### src/rtl/cpu_cycle_sequencer_pkg.sv
// Shared types and constants for the M6502 cycle sequencer: FSM state
// encoding, T-state bit indices, T-state ring operations and the decoder
// enables bit index that drives timing_done.
package cpu_cycle_sequencer_pkg;

  // Address of the reset vector low byte; the high byte follows it.
  localparam logic [15:0] RESET_VECTOR_DEFAULT = 16'hFFFC;

  // Decoder enables vector: width and the bit that ends an instruction.
  localparam int EN_W            = 16;
  localparam int EN_TIMING_RESET = 0;

  typedef enum logic [2:0] {
    ST_RST_WAIT = 3'd0,
    ST_VEC_LO   = 3'd1,
    ST_VEC_HI   = 3'd2,
    ST_LOAD_PC  = 3'd3,
    ST_RUN      = 3'd4,
    ST_JAM      = 3'd5
  } seq_state_e;

  // Bit positions of each T-state in the one-hot timing vector.
  typedef enum logic [2:0] {
    T0 = 3'd0, T1 = 3'd1, T2 = 3'd2, T3 = 3'd3,
    T4 = 3'd4, T5 = 3'd5, T6 = 3'd6, T7 = 3'd7
  } tstate_e;

  typedef enum logic [1:0] {
    RING_HOLD    = 2'd0,
    RING_CLEAR   = 2'd1,
    RING_LOAD_T0 = 2'd2,
    RING_ADVANCE = 2'd3
  } ring_op_e;

  // Extracts the timing-reset enable from the decoder enables vector;
  // the integration level feeds this into timing_done.
  function automatic logic timing_reset_en(input logic [EN_W-1:0] enables);
    return enables[EN_TIMING_RESET];
  endfunction

endpackage

### src/rtl/cpu_cycle_sequencer_t_state_ring.sv
// 8-bit one-hot T-state ring: clear, load T0, advance one T-state or hold.
// overflow_o flags that the ring sits on T7 and cannot advance further.
module cpu_cycle_sequencer_t_state_ring
  import cpu_cycle_sequencer_pkg::*;
(
  input  logic       clk_i,
  input  logic       rst_ni,
  input  logic       en_i,
  input  ring_op_e   op_i,
  output logic [7:0] ring_o,
  output logic       overflow_o
);

  logic [7:0] ring_q;
  logic [7:0] ring_d;

  // Next ring value for the requested operation.
  always_comb begin
    ring_d = ring_q;
    case (op_i)
      RING_CLEAR:   ring_d = 8'h00;
      RING_LOAD_T0: ring_d = 8'h01;
      RING_ADVANCE: ring_d = {ring_q[6:0], 1'b0};
      default:      ring_d = ring_q;
    endcase
  end

  // Ring register; en_i low freezes it.
  always_ff @(posedge clk_i or negedge rst_ni) begin
    if (!rst_ni) begin
      ring_q <= 8'h00;
    end else if (en_i) begin
      ring_q <= ring_d;
    end
  end

  assign ring_o     = ring_q;
  assign overflow_o = ring_q[T7];

endmodule

### src/rtl/cpu_cycle_sequencer.sv
// Cycle-level controller for the M6502 core: runs the reset vector fetch,
// then sequences T-states per instruction until the decoder signals the
// last cycle, latching the opcode in T0. A runaway instruction past T7
// parks the sequencer in JAM until reset. rdy low freezes everything.
module cpu_cycle_sequencer
  import cpu_cycle_sequencer_pkg::*;
#(
  parameter logic [15:0] RESET_VECTOR       = RESET_VECTOR_DEFAULT,
  parameter int          RESET_DUMMY_CYCLES = 5
) (
  input  logic        clock,
  input  logic        reset_n,
  input  logic        rdy,
  input  logic [7:0]  data_in,
  input  logic        timing_done,
  output logic [7:0]  timing,
  output logic [7:0]  opcode,
  output logic        sync,
  output logic        decode_reset,
  output logic        vec_addr_en,
  output logic [15:0] vec_addr,
  output logic        pc_load,
  output logic [15:0] pc_load_value,
  output logic        jam
);

  localparam logic [3:0]  CNT_LAST    = 4'(RESET_DUMMY_CYCLES - 1);
  localparam logic [15:0] VEC_HI_ADDR = RESET_VECTOR + 16'd1;

  seq_state_e state_q, state_d;
  logic [3:0] cnt_q, cnt_d;
  logic [7:0] vec_lo_q, vec_lo_d;
  logic [7:0] vec_hi_q, vec_hi_d;
  logic [7:0] opcode_q, opcode_d;
  ring_op_e   ring_op;
  logic [7:0] timing_w;
  logic       t_overflow;

  cpu_cycle_sequencer_t_state_ring u_ring (
    .clk_i      (clock),
    .rst_ni     (reset_n),
    .en_i       (rdy),
    .op_i       (ring_op),
    .ring_o     (timing_w),
    .overflow_o (t_overflow)
  );

  // Next-state, latch enables, ring control and decoded outputs.
  always_comb begin
    state_d     = state_q;
    cnt_d       = cnt_q;
    vec_lo_d    = vec_lo_q;
    vec_hi_d    = vec_hi_q;
    opcode_d    = opcode_q;
    ring_op     = RING_HOLD;
    vec_addr_en = 1'b0;
    vec_addr    = RESET_VECTOR;
    pc_load     = 1'b0;
    sync        = 1'b0;
    case (state_q)
      ST_RST_WAIT: begin
        ring_op = RING_CLEAR;
        cnt_d   = cnt_q + 4'd1;
        if (cnt_q == CNT_LAST) state_d = ST_VEC_LO;
      end
      ST_VEC_LO: begin
        ring_op     = RING_CLEAR;
        vec_addr_en = 1'b1;
        vec_addr    = RESET_VECTOR;
        vec_lo_d    = data_in;
        state_d     = ST_VEC_HI;
      end
      ST_VEC_HI: begin
        ring_op     = RING_CLEAR;
        vec_addr_en = 1'b1;
        vec_addr    = VEC_HI_ADDR;
        vec_hi_d    = data_in;
        state_d     = ST_LOAD_PC;
      end
      ST_LOAD_PC: begin
        pc_load = 1'b1;
        ring_op = RING_LOAD_T0;
        state_d = ST_RUN;
      end
      ST_RUN: begin
        if (timing_w[T0]) begin
          // Decoder still holds the previous opcode here, so timing_done
          // is meaningless in T0 and the new opcode is captured instead.
          sync     = 1'b1;
          opcode_d = data_in;
          ring_op  = RING_ADVANCE;
        end else if (timing_done) begin
          ring_op = RING_LOAD_T0;
        end else if (!t_overflow) begin
          ring_op = RING_ADVANCE;
        end else begin
          state_d = ST_JAM;
        end
      end
      ST_JAM: begin
        ring_op = RING_HOLD;
      end
      default: begin
        state_d = ST_RST_WAIT;
      end
    endcase
  end

  // State, counter, vector bytes and opcode; rdy low holds all of them.
  always_ff @(posedge clock or negedge reset_n) begin
    if (!reset_n) begin
      state_q  <= ST_RST_WAIT;
      cnt_q    <= 4'd0;
      vec_lo_q <= 8'h00;
      vec_hi_q <= 8'h00;
      opcode_q <= 8'hEA;
    end else if (rdy) begin
      state_q  <= state_d;
      cnt_q    <= cnt_d;
      vec_lo_q <= vec_lo_d;
      vec_hi_q <= vec_hi_d;
      opcode_q <= opcode_d;
    end
  end

  assign timing        = timing_w;
  assign opcode        = opcode_q;
  assign decode_reset  = (state_q != ST_RUN);
  assign jam           = (state_q == ST_JAM);
  assign pc_load_value = {vec_hi_q, vec_lo_q};

endmodule

### config.mk
export PLATFORM = ihp-sg13g2
export DESIGN_NAME = cpu_cycle_sequencer
export DESIGN_NICKNAME = d
export VERILOG_FILES = /design/src/rtl/cpu_cycle_sequencer_pkg.sv /design/src/rtl/cpu_cycle_sequencer_t_state_ring.sv /design/src/rtl/cpu_cycle_sequencer.sv
export SDC_FILE = /design/constraint.sdc
export NUM_CORES = 1
export LEC_CHECK = 0
export BUFFER_PORTS_ARGS = -buffer_cell sg13g2_buf_2
export CAP_MARGIN = 0
export CORE_UTILIZATION = 40
export DETAILED_ROUTE_END_ITERATION = 8
export PLACE_DENSITY = 0.77
export SETUP_SLACK_MARGIN = 0.1
export SYNTH_ARGS = -nofsm -noshare
export SYNTH_HDL_FRONTEND = slang
export SYNTH_SLANG_ARGS = --single-unit
export TNS_END_PERCENT = 10
### constraint.sdc
create_clock -name clock -period 2.8 [get_ports clock]
set_input_delay 0.56 -clock clock [delete_from_list [all_inputs] [get_ports clock]]
set_output_delay 0.56 -clock clock [all_outputs]
set_load 0.005 [all_outputs]
==> impl_metrics.ini, run 1 <==
[power_and_ir_drop]
p_clk_share_pct = 13.6
powerDensity_nw_per_um2 = 460
p_int_w = 0.00138
p_leak_nw = 271
totalPowerFinal_w = 0.00175
seqPwrFrac_pct = 61.5
combPwrFrac_pct = 24.9
p_switching_w = 0.000375
swShare_pct = 21.4
ir_drop_uv = 4310

[timing]
slew_headroom_pct = 79.8
drv_fanout = 0
report.final.hold_viol_count = 0
tns_ps = 0
finalCritPeriodShare_pct = 58.5
fmax_ghz = 0.610
rsz0062_at_grt = false
tightest_slew_ps = 506
min_period_ps = 1640
setup_viol = 0
slew_violations = 0
fin_worst_skew_ps = 3.77

[worst_setup_path]
worstPathRequired_ps = 2240
arrival_ps = 1080
end_kind = output port
startpoint_type = register
path_max_fanout = 8
critical_path_class = reg2out

[cts]
h-tree-depth = 3
numCtsBuffers = 9
clock_latency_ps = 220
cts_buffer_depth = 2
post-cts-setup-buffer-count = 0
clk_pin_slew_ps = 40
post_cts_resized = 0
cts_sinks = 39
root_buffer = buf_4
cts_hold_buf = 0
cts_tree = built

[logic_synthesis]
synth_top_area_share_pct = 57.5
ys_types = 26
ys_seq_area_share_pct = 57.5
ys_ff_latch = 39
synth_cells = 165
yosys_warnings = 1
synth_top_area_cell = dfrbpq_1
yosysMostFrequentCell = dfrbpq_1
yosys-top-cells-count = dfrbpq_1, mux2_1, inv_1
syn_avg_cell_area_sq_um = 20.1
syn_area_sq_um = 3320
ys_top_cells_by_area = dfrbpq_1, mux2_1, buf_1, o21ai_1, inv_1
synthFlopType = dfrbpq_1

[detailed_routing]
wl_per_cell_microns = 25.2
drt-initial-drc-count = 92
vias = 1188
drcViolationCount = 0
routed_wl_mm = 5.69
drtPass1Iterations = 4
ant_nets = 0
vias_per_cell = 5.26

[floorplan]
nWellTaps = 0
start_util_pct = 42.1
io_pins = 65
die_area_sq_um = 15900
rows = 23
die_h_microns = 126
core_sq_um = 7890
die_x_microns = 126

[global_routing]
antenna_found_initial = 0
grt_overflow_total = 0
busiest_layer = Metal2
grt_use_total_pct = 5.09
grt_pass1_vias = 1330
use_metal2_pct = 11.8
grtUsagemetal4_pct = 0
grt_pass1_wl_mm = 8.78
use_metal3_pct = 8.92
grt_max_degree = 9

[placement]
dp_hpwl_mm = 4.56
port-buffer-count = 49
routabilityCongestion = 0.506

[final_layout]
drive_gt1_share_pct = 28.3
final_net_count = 239
syn_to_final_growth_pct = 14.9
n_antenna_cell = 0
fillerInstances = 470

[run_status]
status = finished clean

[worst_hold_path]
worstHoldPathType = reg2reg

[run]
cap_violations = 0
power groups by stage:
stage / Clock, W / Combinational, W / Sequential, W
2_1_floorplan: 0 / 0.000307 / 0.00108
3_3_place_gp: 0 / 0.000438 / 0.00109
3_5_place_dp: 0 / 0.000445 / 0.00109
4_1_cts: 0.000244 / 0.000444 / 0.00108
5_1_grt: 0.000265 / 0.000483 / 0.00110
6_report: 0.000238 / 0.000436 / 0.00108
cell type report:
type                       count  area (sq um)  area share (%)
clock inverter                 1          5.44           0.143
sequential                    39          1910            50.1
multi-input combinational     84          1040            27.2
clock buffer                   9           131            3.42
inverter                      18          98.0            2.57
timing repair buffer          60           524            13.7
tie                           15           109            2.85
through the flow:
step / hold WS [ps] / util, % / area, sq um / setup slack [ps] / instances
final: 282 / 48.4 / 3820 / 1160 / 226
after floorplan: 256 / - / 3420 / 1530 / 178
after detailed placement: 269 / 46.7 / 3680 / 989 / 216
after global routing: 299 / 48.4 / 3820 / 1050 / 226
after CTS: 285 / 48.4 / 3820 / 1150 / 226
after global placement: 269 / 46.7 / 3680 / 1030 / 216
critical path, stage by stage, from the launching register on:
cell	delay (ps)
dfrbpq_1	190
buf_1	140
nor2b_2	130
nand2_2	80
buf_1	160
nor2_1	80
buf_2	90
flip-flops by register name (all words and copies together), names as in the netlist:
signal         flops
u_ring.ring_o      8
opcode             8
cnt_q              4
vec_hi_q           8
state_q            3
vec_lo_q           8
cell usage in the layout, fill, tap and decap left out, types with 3 or more instances in the layout:
cell type  count
buf_1         11
nor3_1         7
mux2_1        27
nand2_1       10
tiehi         14
buf_2         49
inv_1         19
and2_1         3
nand2_2        3
xnor2_1        3
dfrbpq_1      39
nor2_1         4
o21ai_1       11
buf_4          9
cell families after synthesis:
| logic type | after synthesis | share of synthesized area, % |
|---|---|---|
| DFF | 39 | 57.5 |
| buffers and inverters | 40 | 10.8 |
| muxes | 27 | 14.7 |
| other | 2 | 0.437 |
| and+or+nand+nor | 39 | 10.8 |
| AOI/OAI and AO/OA | 13 | 3.55 |
| xor gates and xnor gates | 5 | 2.18 |
layer usage:
metal | routed length (microns) | vias to the layer above | part of all wire [%]
Metal3 | 2670 | 8 | 47
Metal1 | - | 657 | -
Metal2 | 2990 | 523 | 52
Metal5 | 0 | - | 0
Metal4 | 37 | 0 | 0.65
path summary, 6_finish.rpt:
kind | to | slack (ps) | from | depth (start not counted)
max in group asynchronous | u_ring.ring_o[1] | 1710 | reset_n | 3
hold reg to reg | cnt_q[3] | 280 | cnt_q[3] | 1
min in group asynchronous | vec_lo_q[2] | 590 | reset_n | 1
setup reg to reg | opcode[2] | 1360 | state_q[1] | 5
hold / removal | cnt_q[3] | 280 | cnt_q[3] | 1
setup / recovery | sync | 1160 | state_q[1] | 6
Power figures use the tool's default switching activity.
==> run 2: changes to the inputs <==
--- a/config.mk
+++ b/config.mk
@@ -9,7 +9,7 @@
 export CAP_MARGIN = 0
 export CORE_UTILIZATION = 40
 export DETAILED_ROUTE_END_ITERATION = 8
-export PLACE_DENSITY = 0.77
+export PLACE_DENSITY = 0.79
 export SETUP_SLACK_MARGIN = 0.1
 export SYNTH_ARGS = -nofsm -noshare
 export SYNTH_HDL_FRONTEND = slang
==> constraint.sdc (replaced) <==
create_clock -name clock -period 1.5 [get_ports clock]
set_input_delay 0.3 -clock clock [delete_from_list [all_inputs] [get_ports clock]]
set_output_delay 0.3 -clock clock [all_outputs]
set_load 0.005 [all_outputs]
==> run 2 against run 1 <==
  * First-iteration DRC count fell by 35%
  * Clock skew rose by 1.8 ps
  * Setup slack got worse by 950 ps
  * Routed wire length rose by 0.30%
==> impl_metrics.ini, run 2 (synthesized netlist as in run 1, its figures left out) <==
[timing]
tns_ps = 0
layout_setup_ws_ps = 211
fmax_ghz = 0.776
fin_worst_skew_ps = 5.56
tightest_slew_ps = 240
rsz0062_at_grt = false
min_period_ps = 1290
slew_violations = 0
report.final.hold_viol_count = 0
setup_viol = 0
finalCritPeriodShare_pct = 85.9
slew_headroom_pct = 90.4
drv_fanout = 0

[global_routing]
grt_use_total_pct = 5.15
grt_max_degree = 9
grt_pass1_vias = 1341
grt_overflow_total = 0
grt_pass1_wl_mm = 8.81
antenna_found_initial = 0

[cts]
root_buffer = buf_4
clock_latency_ps = 220
cts_tree = built
cts_buffer_depth = 2
cts_hold_buf = 0
cts_sinks = 39
h-tree-depth = 3
clk_pin_slew_ps = 40
numCtsBuffers = 9

[power_and_ir_drop]
powerDensity_nw_per_um2 = 852
p_leak_nw = 270
p_int_w = 0.00258
p_switching_w = 0.000706
ir_drop_uv = 7610
swShare_pct = 21.5
seqPwrFrac_pct = 61.6
p_clk_share_pct = 13.4
combPwrFrac_pct = 25.0

[worst_setup_path]
worstPathRequired_ps = 1200
r2r_start = state_q[1]
end_kind = output port
path_max_fanout = 7
r2r-end = opcode[3]
arrival_ps = 990
startpoint_type = register
r2r_cells = 6
critical_path_class = reg2out
reg2reg_slack_ps = 380

[run]
cap_violations = 0

[floorplan]
core_sq_um = 7890
start_util_pct = 42.1
rows = 23
die_x_microns = 126
nWellTaps = 0
die_area_sq_um = 15900
io_pins = 65
die_h_microns = 126

[placement]
routabilityCongestion = 0.524
dp_hpwl_mm = 4.66
port-buffer-count = 49
place_ws_ps = 174

[detailed_routing]
routed_wl_mm = 5.71
vias_per_cell = 5.18
drcViolationCount = 0
drtPass1Iterations = 4
drt-initial-drc-count = 60
vias = 1196
metal3_length_mm = 2.50
wl_metal4_microns = 21
wl_per_cell_microns = 24.7
ant_nets = 0
drt-metal2-wl_mm = 3.18

[run_status]
status = finished clean

[worst_hold_path]
hold_path_end = opcode[6]
hp-start = data_in[6]
hold_depth = 2
worstHoldPathType = in2reg

[final_layout]
fin_util_pct = 48.9
final_cell_mix = buf_2, dfrbpq_1, mux2_1
n_antenna_cell = 0
final_net_count = 244
final_common_cell = buf_2
syn_to_final_growth_pct = 16.0
drive_gt1_share_pct = 28.1
[run 2: power groups by stage]
stage | clock (W) | combinational [W] | sequential (W)
after detailed placement | 0 | 0.000833 | 0.00204
final | 0.000440 | 0.000820 | 0.00202
after floorplan | 0 | 0.000573 | 0.00202
after CTS | 0.000449 | 0.000832 | 0.00203
after global routing | 0.000498 | 0.000916 | 0.00205
after global placement | 0 | 0.000812 | 0.00204
[run 2: metrics by stage]
step	cell area (sq um)	hold slack (ps)	total power (W)	instances
4_1_cts	3850	229	0.00331	231
6_report	3850	233	0.00328	231
5_1_grt	3850	218	0.00347	231
2_1_floorplan	3420	256	0.00259	178
3_5_place_dp	3720	273	0.00287	221
3_3_place_gp	3720	266	0.00285	221
[run 2: worst max-delay path by stage]
stage | start | to | slack, ps
floorplan | rdy | u_ring.ring_o[0] | 490
global placement | rdy | u_ring.ring_o[4] | 230
detailed placement | rdy | opcode[1] | 170
CTS | state_q[1] | decode_reset | 160
global route | state_q[1] | decode_reset | 120
finish | state_q[1] | decode_reset | 210
[run 2: critical path, cell delays in order, from the launching register on]
cell and delay (ps):
dfrbpq_1 230, buf_1 130, nor2b_2 110, nand2_2 90, buf_2 120, buf_2 90
[run 2: repair_timing]
action	4_1_cts	5_1_grt
setup buffers	0	0
endpoints found under the setup margin	0	1
endpoints found under the hold margin	0	0
resized for setup	0	1
[run 2: area by class of cell]
type,count,area (sq um)
clock buffer,9,131
tie,15,109
inverter,18,98.0
multi-input combinational,84,1040
clock inverter,1,5.44
fill,462,4030
timing repair buffer,65,562
sequential,39,1910
[run 2: metal layers]
metal	share of wire [%]	vias to the layer above	track usage, %
Metal2	56	520	13.1
Metal1	-	672	-
Metal4	0.37	0	0
Metal3	44	4	8.06
Metal5	0	-	0
==> run 3: changes to the inputs <==
--- a/config.mk
+++ b/config.mk
@@ -9,7 +9,7 @@
 export CAP_MARGIN = 0
 export CORE_UTILIZATION = 40
 export DETAILED_ROUTE_END_ITERATION = 8
-export PLACE_DENSITY = 0.79
+export PLACE_DENSITY = 0.74
 export SETUP_SLACK_MARGIN = 0.1
 export SYNTH_ARGS = -nofsm -noshare
 export SYNTH_HDL_FRONTEND = slang
==> run 3 against run 2 <==
  * Routed wire length fell by 1.7%
  * Clock skew fell by 2.9 ps
  * Design area fell by 0.24%
  * Largest power group unchanged
==> impl_metrics.ini, run 3 (synthesized netlist as in run 1, its figures left out) <==
[run_status]
status = finished clean

[cts]
cts_buffer_depth = 2
numCtsBuffers = 9
cts_sinks = 39
h-tree-depth = 3
cts_tree = built
root_buffer = buf_4
clock_latency_ps = 220
clk_pin_slew_ps = 40
post-cts-setup-buffer-count = 0
post_cts_resized = 0
cts_hold_buf = 0

[final_layout]
final_cell_mix = buf_2, dfrbpq_1, mux2_1
final_common_cell = buf_2
drive_gt1_share_pct = 27.8
n_antenna_cell = 0
final_net_count = 243
fin_area_sq_um = 3840
syn_to_final_growth_pct = 15.7

[detailed_routing]
drt-initial-drc-count = 50
drtPass1Iterations = 4
routed_wl_mm = 5.61
vias = 1196
wl_per_cell_microns = 24.4
drcViolationCount = 0
vias_per_cell = 5.20
ant_nets = 0

[worst_setup_path]
path_max_fanout = 8
r2r_start = state_q[1]
critical_path_class = reg2out
max_stage_delay_ps = 240
arrival_ps = 1010
worstPathRequired_ps = 1200
slowest_stage = dfrbpq_1
crit_start = state_q[1]
path_cells = nor2b_2 > nand2_2 > buf_1 > nor2_1 > buf_2
end_kind = output port
startpoint_type = register

[global_routing]
use_metal3_pct = 7.82
grt_use_total_pct = 4.97
grt_pass1_wl_mm = 8.54
busiest_layer = Metal2
grt_overflow_total = 0
antenna_found_initial = 0
grt_max_degree = 9
grt_pass1_vias = 1296
grtUsagemetal4_pct = 0
use_metal2_pct = 12.6

[floorplan]
die_area_sq_um = 15900
io_pins = 65
die_h_microns = 126
rows = 23
core_sq_um = 7890
die_x_microns = 126
start_util_pct = 42.1
nWellTaps = 0

[timing]
rsz0062_at_grt = false
finalCritPeriodShare_pct = 87.3
slew_headroom_pct = 90.2
setup_viol = 0
report.final.hold_viol_count = 0
tightest_slew_ps = 247
tns_ps = 0
fmax_ghz = 0.764
slew_violations = 0
drv_fanout = 0
fin_worst_skew_ps = 2.65
min_period_ps = 1310

[run]
cap_violations = 0

[placement]
port-buffer-count = 49
placed_area_sq_um = 3710
dp_hpwl_mm = 4.59
routabilityCongestion = 0.523

[worst_hold_path]
worstHoldPathType = in2reg
hp-start = data_in[6]

[power_and_ir_drop]
powerDensity_nw_per_um2 = 851
ir_drop_uv = 16600
p_leak_nw = 272
run 3: through the flow:
step | cells | setup slack, ps | utilization, % | power, W | hold slack (ps)
after floorplan | 178 | 489 | - | 0.00259 | 256
after global placement | 220 | 230 | 47.0 | 0.00285 | 266
after detailed placement | 220 | 210 | 47.0 | 0.00287 | 268
after CTS | 230 | 187 | 48.7 | 0.00330 | 229
after global routing | 230 | 102 | 48.7 | 0.00344 | 218
final | 230 | 191 | 48.7 | 0.00327 | 235
run 3: path summary, 6_finish.rpt:
path / to / cells past startpoint / slack (ps)
max in group asynchronous: opcode[6] / 3 / 720
min reg2reg: cnt_q[3] / 1 / 280
min: opcode[6] / 2 / 240
max: sync / 5 / 190
max reg2reg: vec_hi_q[3] / 5 / 350
min in group asynchronous: vec_lo_q[0] / 1 / 300
run 3: critical path: cells and delay by family, from the launching register on:
family / cells / cell delay, ps
buffers and inverters: 2 / 240
flip-flops: 1 / 240
AND/OR/NAND/NOR: 3 / 300
run 3: layout make-up:
type | count | area, sq um
clock inverter | 1 | 5.44
sequential | 39 | 1910
timing repair buffer | 64 | 553
inverter | 18 | 98.0
tie | 15 | 109
clock buffer | 9 | 131
fill | 456 | 4040
multi-input combinational | 84 | 1040
run 3: report_power, final:
part	switching [W]	internal, W	total, W
Combinational	0.000338	0.000465	0.000804
Sequential	0.000140	0.00189	0.00203
Clock	0.000220	0.000221	0.000442
run 3: metal layers:
layer	vias up	wire length, microns
Metal1	667	-
Metal2	517	3100
Metal3	12	2470
Metal4	0	42
Metal5	-	0
